**config.mk**
```make
export PLATFORM = ihp-sg13g2
export DESIGN_NAME = multi_zone_alarm_ctrl
export DESIGN_NICKNAME = d
export VERILOG_FILES = /design/src/rtl/alarm_pkg.sv /design/src/rtl/alarm_delay_counter.sv /design/src/rtl/multi_zone_alarm_ctrl.sv
export SDC_FILE = /design/constraint.sdc
export NUM_CORES = 1
export LEC_CHECK = 0
export BUFFER_PORTS_ARGS = -buffer_cell sg13g2_buf_2
export CORE_MARGIN = 20
export CORE_UTILIZATION = 35
export DETAILED_ROUTE_END_ITERATION = 10
export GPL_ROUTABILITY_DRIVEN = 0
export HOLD_SLACK_MARGIN = 0.06
export SYNTH_ARGS = -nofsm -noshare
export SYNTH_HDL_FRONTEND = slang
export SYNTH_SLANG_ARGS = --single-unit
```
**constraint.sdc**
```tcl
create_clock -name clk -period 1.8 [get_ports clk]
set_clock_uncertainty 0.1 [all_clocks]
set_input_delay 0.09 -clock clk [delete_from_list [all_inputs] [get_ports clk]]
set_output_delay 0.09 -clock clk [all_outputs]
set_load 0.02 [all_outputs]
```
**src/rtl/alarm_pkg.sv**
```systemverilog
// Shared state encoding, counter sizing and parameter sanity helpers for the
// multi-zone alarm controller.
package alarm_pkg;

    localparam int STATE_W = 3;

    // Low two bits keep the legacy single-input controller codes.
    typedef enum logic [STATE_W-1:0] {
        ST_OFF       = 3'b000,
        ST_ARMED     = 3'b001,
        ST_TRIGGERED = 3'b010,
        ST_ALARM_ON  = 3'b011,
        ST_EXIT_WAIT = 3'b100
    } alarm_state_e;

    function automatic int cnt_width(int exit_d, int entry_d, int timeout_d);
        int max_d;
        max_d = exit_d;
        if (entry_d > max_d) max_d = entry_d;
        if (timeout_d > max_d) max_d = timeout_d;
        return $clog2(max_d) + 1;
    endfunction

    function automatic bit params_ok(int n_zones, int exit_d, int entry_d);
        return (n_zones >= 1) && (n_zones <= 8) && (exit_d >= 1) && (entry_d >= 1);
    endfunction

endpackage

```
**src/rtl/alarm_delay_counter.sv**
```systemverilog
// Down-counter shared by the exit, entry and alarm-timeout phases.
// Decrement saturates at zero; load takes priority over decrement.
module alarm_delay_counter #(
    parameter int CNT_W = 5
) (
    input  logic             clk,
    input  logic             rst,
    input  logic             ena,
    input  logic             load,
    input  logic [CNT_W-1:0] load_val,
    input  logic             dec,
    output logic [CNT_W-1:0] cnt,
    output logic             is_zero
);

    logic [CNT_W-1:0] cnt_q;

    always_ff @(posedge clk) begin
        if (rst) begin
            cnt_q <= '0;
        end else if (ena) begin
            if (load) begin
                cnt_q <= load_val;
            end else if (dec && (cnt_q != '0)) begin
                cnt_q <= cnt_q - 1'b1;
            end
        end
    end

    assign cnt     = cnt_q;
    assign is_zero = (cnt_q == '0);

endmodule

```
**src/rtl/multi_zone_alarm_ctrl.sv**
```systemverilog
// Multi-zone alarm supervisor: exit/entry delays, instant zones, alarm
// auto-timeout with re-arm, and a sticky record of the zones that tripped.
module multi_zone_alarm_ctrl
    import alarm_pkg::*;
#(
    parameter int                 N_ZONES       = 4,
    parameter logic [N_ZONES-1:0] INSTANT_MASK  = N_ZONES'(4'b1000),
    parameter int                 EXIT_DELAY    = 16,
    parameter int                 ENTRY_DELAY   = 16,
    parameter int                 ALARM_TIMEOUT = 64,
    parameter int                 CNT_W         = cnt_width(EXIT_DELAY, ENTRY_DELAY, ALARM_TIMEOUT)
) (
    input  logic               clk,
    input  logic               rst,
    input  logic               ena,
    input  logic               arm,
    input  logic               disarm,
    input  logic [N_ZONES-1:0] sensor,
    input  logic [N_ZONES-1:0] zone_en,
    output logic [STATE_W-1:0] state,
    output logic [STATE_W-1:0] next_state,
    output logic               alarm,
    output logic [N_ZONES-1:0] zone_latched,
    output logic [CNT_W-1:0]   delay_cnt
);

    if (!params_ok(N_ZONES, EXIT_DELAY, ENTRY_DELAY)) begin : g_param_err
        $error("multi_zone_alarm_ctrl: need 1<=N_ZONES<=8, EXIT_DELAY>=1, ENTRY_DELAY>=1");
    end

    localparam bit               HAS_TIMEOUT = (ALARM_TIMEOUT > 0);
    localparam logic [CNT_W-1:0] EXIT_LD     = CNT_W'(EXIT_DELAY - 1);
    localparam logic [CNT_W-1:0] ENTRY_LD    = CNT_W'(ENTRY_DELAY - 1);
    localparam logic [CNT_W-1:0] ALARM_LD    = HAS_TIMEOUT ? CNT_W'(ALARM_TIMEOUT - 1) : '0;

    alarm_state_e       state_q, state_d;
    logic               alarm_q;
    logic [N_ZONES-1:0] latched_q, latched_d;
    logic [N_ZONES-1:0] act, inst, dly;
    logic               cnt_load, cnt_dec, cnt_zero;
    logic [CNT_W-1:0]   cnt_load_val;

    assign act  = sensor & zone_en;
    assign inst = act & INSTANT_MASK;
    assign dly  = act & ~INSTANT_MASK;

    alarm_delay_counter #(
        .CNT_W(CNT_W)
    ) u_delay_counter (
        .clk      (clk),
        .rst      (rst),
        .ena      (ena),
        .load     (cnt_load),
        .load_val (cnt_load_val),
        .dec      (cnt_dec),
        .cnt      (delay_cnt),
        .is_zero  (cnt_zero)
    );

    always_comb begin
        state_d      = state_q;
        latched_d    = latched_q;
        cnt_load     = 1'b0;
        cnt_load_val = '0;
        cnt_dec      = 1'b0;

        if (disarm) begin
            state_d  = ST_OFF;
            cnt_load = 1'b1;
        end else begin
            case (state_q)
                ST_OFF: begin
                    if (arm) begin
                        state_d      = ST_EXIT_WAIT;
                        cnt_load     = 1'b1;
                        cnt_load_val = EXIT_LD;
                        latched_d    = '0;
                    end
                end
                ST_EXIT_WAIT: begin
                    if (cnt_zero) state_d = ST_ARMED;
                    else          cnt_dec = 1'b1;
                end
                ST_ARMED: begin
                    latched_d = latched_q | act;
                    if (|inst) begin
                        state_d      = ST_ALARM_ON;
                        cnt_load     = 1'b1;
                        cnt_load_val = ALARM_LD;
                    end else if (|dly) begin
                        state_d      = ST_TRIGGERED;
                        cnt_load     = 1'b1;
                        cnt_load_val = ENTRY_LD;
                    end
                end
                ST_TRIGGERED: begin
                    // Once started, the entry delay runs out even if the sensor clears.
                    latched_d = latched_q | act;
                    if ((|inst) || cnt_zero) begin
                        state_d      = ST_ALARM_ON;
                        cnt_load     = 1'b1;
                        cnt_load_val = ALARM_LD;
                    end else begin
                        cnt_dec = 1'b1;
                    end
                end
                ST_ALARM_ON: begin
                    if (HAS_TIMEOUT) begin
                        if (cnt_zero) state_d = ST_ARMED;
                        else          cnt_dec = 1'b1;
                    end
                end
                default: begin
                    state_d  = ST_OFF;
                    cnt_load = 1'b1;
                end
            endcase
        end
    end

    always_ff @(posedge clk) begin
        if (rst) begin
            state_q   <= ST_OFF;
            alarm_q   <= 1'b0;
            latched_q <= '0;
        end else if (ena) begin
            state_q   <= state_d;
            alarm_q   <= (state_d == ST_ALARM_ON);
            latched_q <= latched_d;
        end
    end

    assign state        = state_q;
    assign next_state   = ena ? state_d : state_q;
    assign alarm        = alarm_q;
    assign zone_latched = latched_q;

endmodule
```
==> summary.md <==
| Metric | Value |
|---|---|
| Outcome | finished, final reports clean |
| Setup Buffers After CTS | 0 |
| Clock Latency Late Sink | around 0.19 ns |
| Unrepaired setup endpoints after global routing | no |
| Syn Area/Cell | 13.1 sq um |
| Max-fanout violation count | 0 |
| Post-synthesis compound-gate area fraction | between 20% and 30% |
| Netlist cell types | 28 |
| Vias in the first global route | ~1200 |
| Post-synth top area share | 38.5% |
| Max Buffers Root-to-Sink | 2 |
| Die Y | around 110 um |
| Area contributors post-synth | dfrbpq_1 38%, o21ai_1 9.0%, a21oi_1 6.2% |
| Via density | 5.88 |
| CTS tree | done |
| Fin cells | ~200 |
| Most frequent cells in the layout | 30 x buf_2, 19 x o21ai_1, 16 x nand2_1 |
| Worst-path clk slew | 0.03 ns |
| Dominant synthesized flop cell | dfrbpq_1 |
| Routed length on Metal2 | roughly 2200 um |
| Initial drt markers | a little over 60 |
| Total track usage | ~5.0% |
| H-tree depth | 2 |
| Netlist Area Pre-Place | 0.00191 sq mm |
| N_diodes | 0 |
| Fmax | ~600 MHz |
| Yosys warnings | 1 |
| Largest net degree at the start of global routing | 9 |
| XOR/XNOR Fraction of Synth Area | 0% |
| Final period util | between 90% and 100% |
| Number of antenna violations at the first check in global routing | 0 |
| Die area | ~0.013 sq mm |
| Gate Count Post-Synth | about 150 |
| Min-Delay Path Class | input pin to flip-flop |
| Core ar. | about 0.005 sq mm |
| Via Count | 1193 |
| Max-Cap Viols | 0 |
| Slew HR | between 80 and 90% |
| Slew Limit Fails | 0 |
| Simple-gate share of the synthesized area | between 30% and 40% |
| Die width | ~110 um |
| Final Hold Fails | 0 |
| First-pass detailed-route iteration total | 4 |
| Setup violators final | 0 |
| Worst EP required | approximately 1.8 ns |
| CP Capture Type | flip-flop |
| Data arrival, critical path | between 1.5 and 2 ns |
| PortBufs | 30 |
| DP Cell Count | 190 |
| Yosys top cell by area | dfrbpq_1 |
| Initial Util | a little under two fifths |
| First-pass GRT wire length | between 6000 and 7000 um |
| WL/cell | approximately 22 um |
| Area delta synth->final | 29.2% |
| Worst-margin pin slew | between 0.2 and 0.3 ns |
| Layout cell share with drive strength beyond 1 | between 15 and 20% |
| Total Neg Setup Slack | 0 ns |
| Most common cell after layout, fill and taps aside | buf_2 |
| Number of tapcells | 0 |
| Clock Sinks | 15 |
| Root Driver | buf_4 |
| WHS | 0.0717 ns |
| PostCTS Resize Cnt | 0 |
| Multiplexer share of the synthesized area | 0.950% |
| # hold bufs at CTS | 7 |
| Setup crit start kind | input pin |
| I/O Pins | 31 |
| WS Path Type | input pin to flip-flop |
| CP startpoint | sensor[1] |
| Worst r2r src | state[2]$_SDFF_PP0_ |
| Worst R2R Setup Slack | 0.26 ns |
| Highest routed layer | Metal5 |
| Routed Antenna Nets | 0 |
| Hpwl dp | 3490 um |
| Routed wl Metal3 | roughly 2000 um |
| Row count | 18 |
| Peak supply drop | 3.39 mV |
| CP Max Fanout | 7 |
| Metal4 Wirelength | 235 um |
| Cell Pwr Density | about 320 mW/mm^2 |
| Period minus WS final | roughly 1.7 ns |
| Min-delay src | rst |
| Final net count | 217 |
| Largest family of logic cells by synthesized area | simple AND/OR/NAND/NOR gates |
| Seq/Total Area, Yosys | between 30 and 40% |
| Register bit count reported by yosys | 15 |
| DRC viols | 0 |
| Num CTS Buffers | 5 |
| GR Overflow Total | 0 |
| Lkg Pwr | 0.168 uW |
| Routed WL | around 4400 um |
[per-layer routing]
layer | vias up | track usage, %
Metal1 | 622 | -
Metal2 | 526 | 12.6
Metal3 | 43 | 7.70
Metal4 | 2 | 0.151
Metal5 | - | 0
[area by class of cell]
type                       count  area, sq um
tie                           15          109
inverter                      11         59.9
sequential                    15          735
timing repair buffer          43          430
fill                         310         2530
multi-input combinational    113         1060
clock buffer                   5         72.6
clock inverter                 1         5.44
[synthesized netlist by cell type, types with 2 or more instances]
cell / count
dfrbpq_1: 15
a221oi_1: 3
o21ai_1: 19
nor4_1: 3
nor2_1: 11
or2_1: 2
a21o_1: 3
and3_1: 2
nand4_1: 2
buf_1: 4
nand2b_1: 4
and2_1: 8
nand2_1: 16
a21oi_1: 13
nand3_1: 8
inv_1: 11
nor2b_1: 4
a22oi_1: 4
nor3_1: 5
[through the flow]
step	setup WS, ns	cell area (sq um)	total power [uW]	util [%]
2_1_floorplan	0.431	2010	562	-
3_3_place_gp	0.366	2280	601	45.5
3_5_place_dp	0.317	2280	602	45.5
4_1_cts	0.194	2470	795	49.4
5_1_grt	0.0539	2470	827	49.4
6_report	0.139	2470	790	49.4
[sequential cells by signal, indices dropped and copies added, names as in the netlist]
| register | count |
|---|---|
| alarm | 1 |
| state | 3 |
| u_delay_counter.cnt | 7 |
| zone_latched | 4 |
[worst paths after layout]
path                                         endpoint  cells past startpoint
setup / recovery  u_delay_counter.cnt[5]$_SDFFE_PP0P_                      8
hold / removal    u_delay_counter.cnt[6]$_SDFFE_PP0P_                      4
setup reg to reg         zone_latched[2]$_SDFFE_PP0P_                      7
hold reg to reg          zone_latched[3]$_SDFFE_PP0P_                      2
[power breakdown]
group	total [uW]	internal, uW	switching [uW]
clock network	183	103	79.3
logic	131	54.3	76.8
registers	476	466	9.70
[worst max-delay path, cell delays in order]
cell and delay, ns:
dlygate4sd3_1 0.36, buf_2 0.08, a22oi_1 0.14, nand4_1 0.16, a22oi_1 0.28, nand3_1 0.24
and3_1 0.16, a21o_1 0.11
[cells by family after synthesis]
group / count (synthesis)
AO/OA/AOI/OAI: 42
buffers and inverters: 17
flip-flops: 15
multiplexers: 1
other: 1
AND/OR/NAND/NOR: 70
No activity file was read; power rests on OpenSTA's default activity.
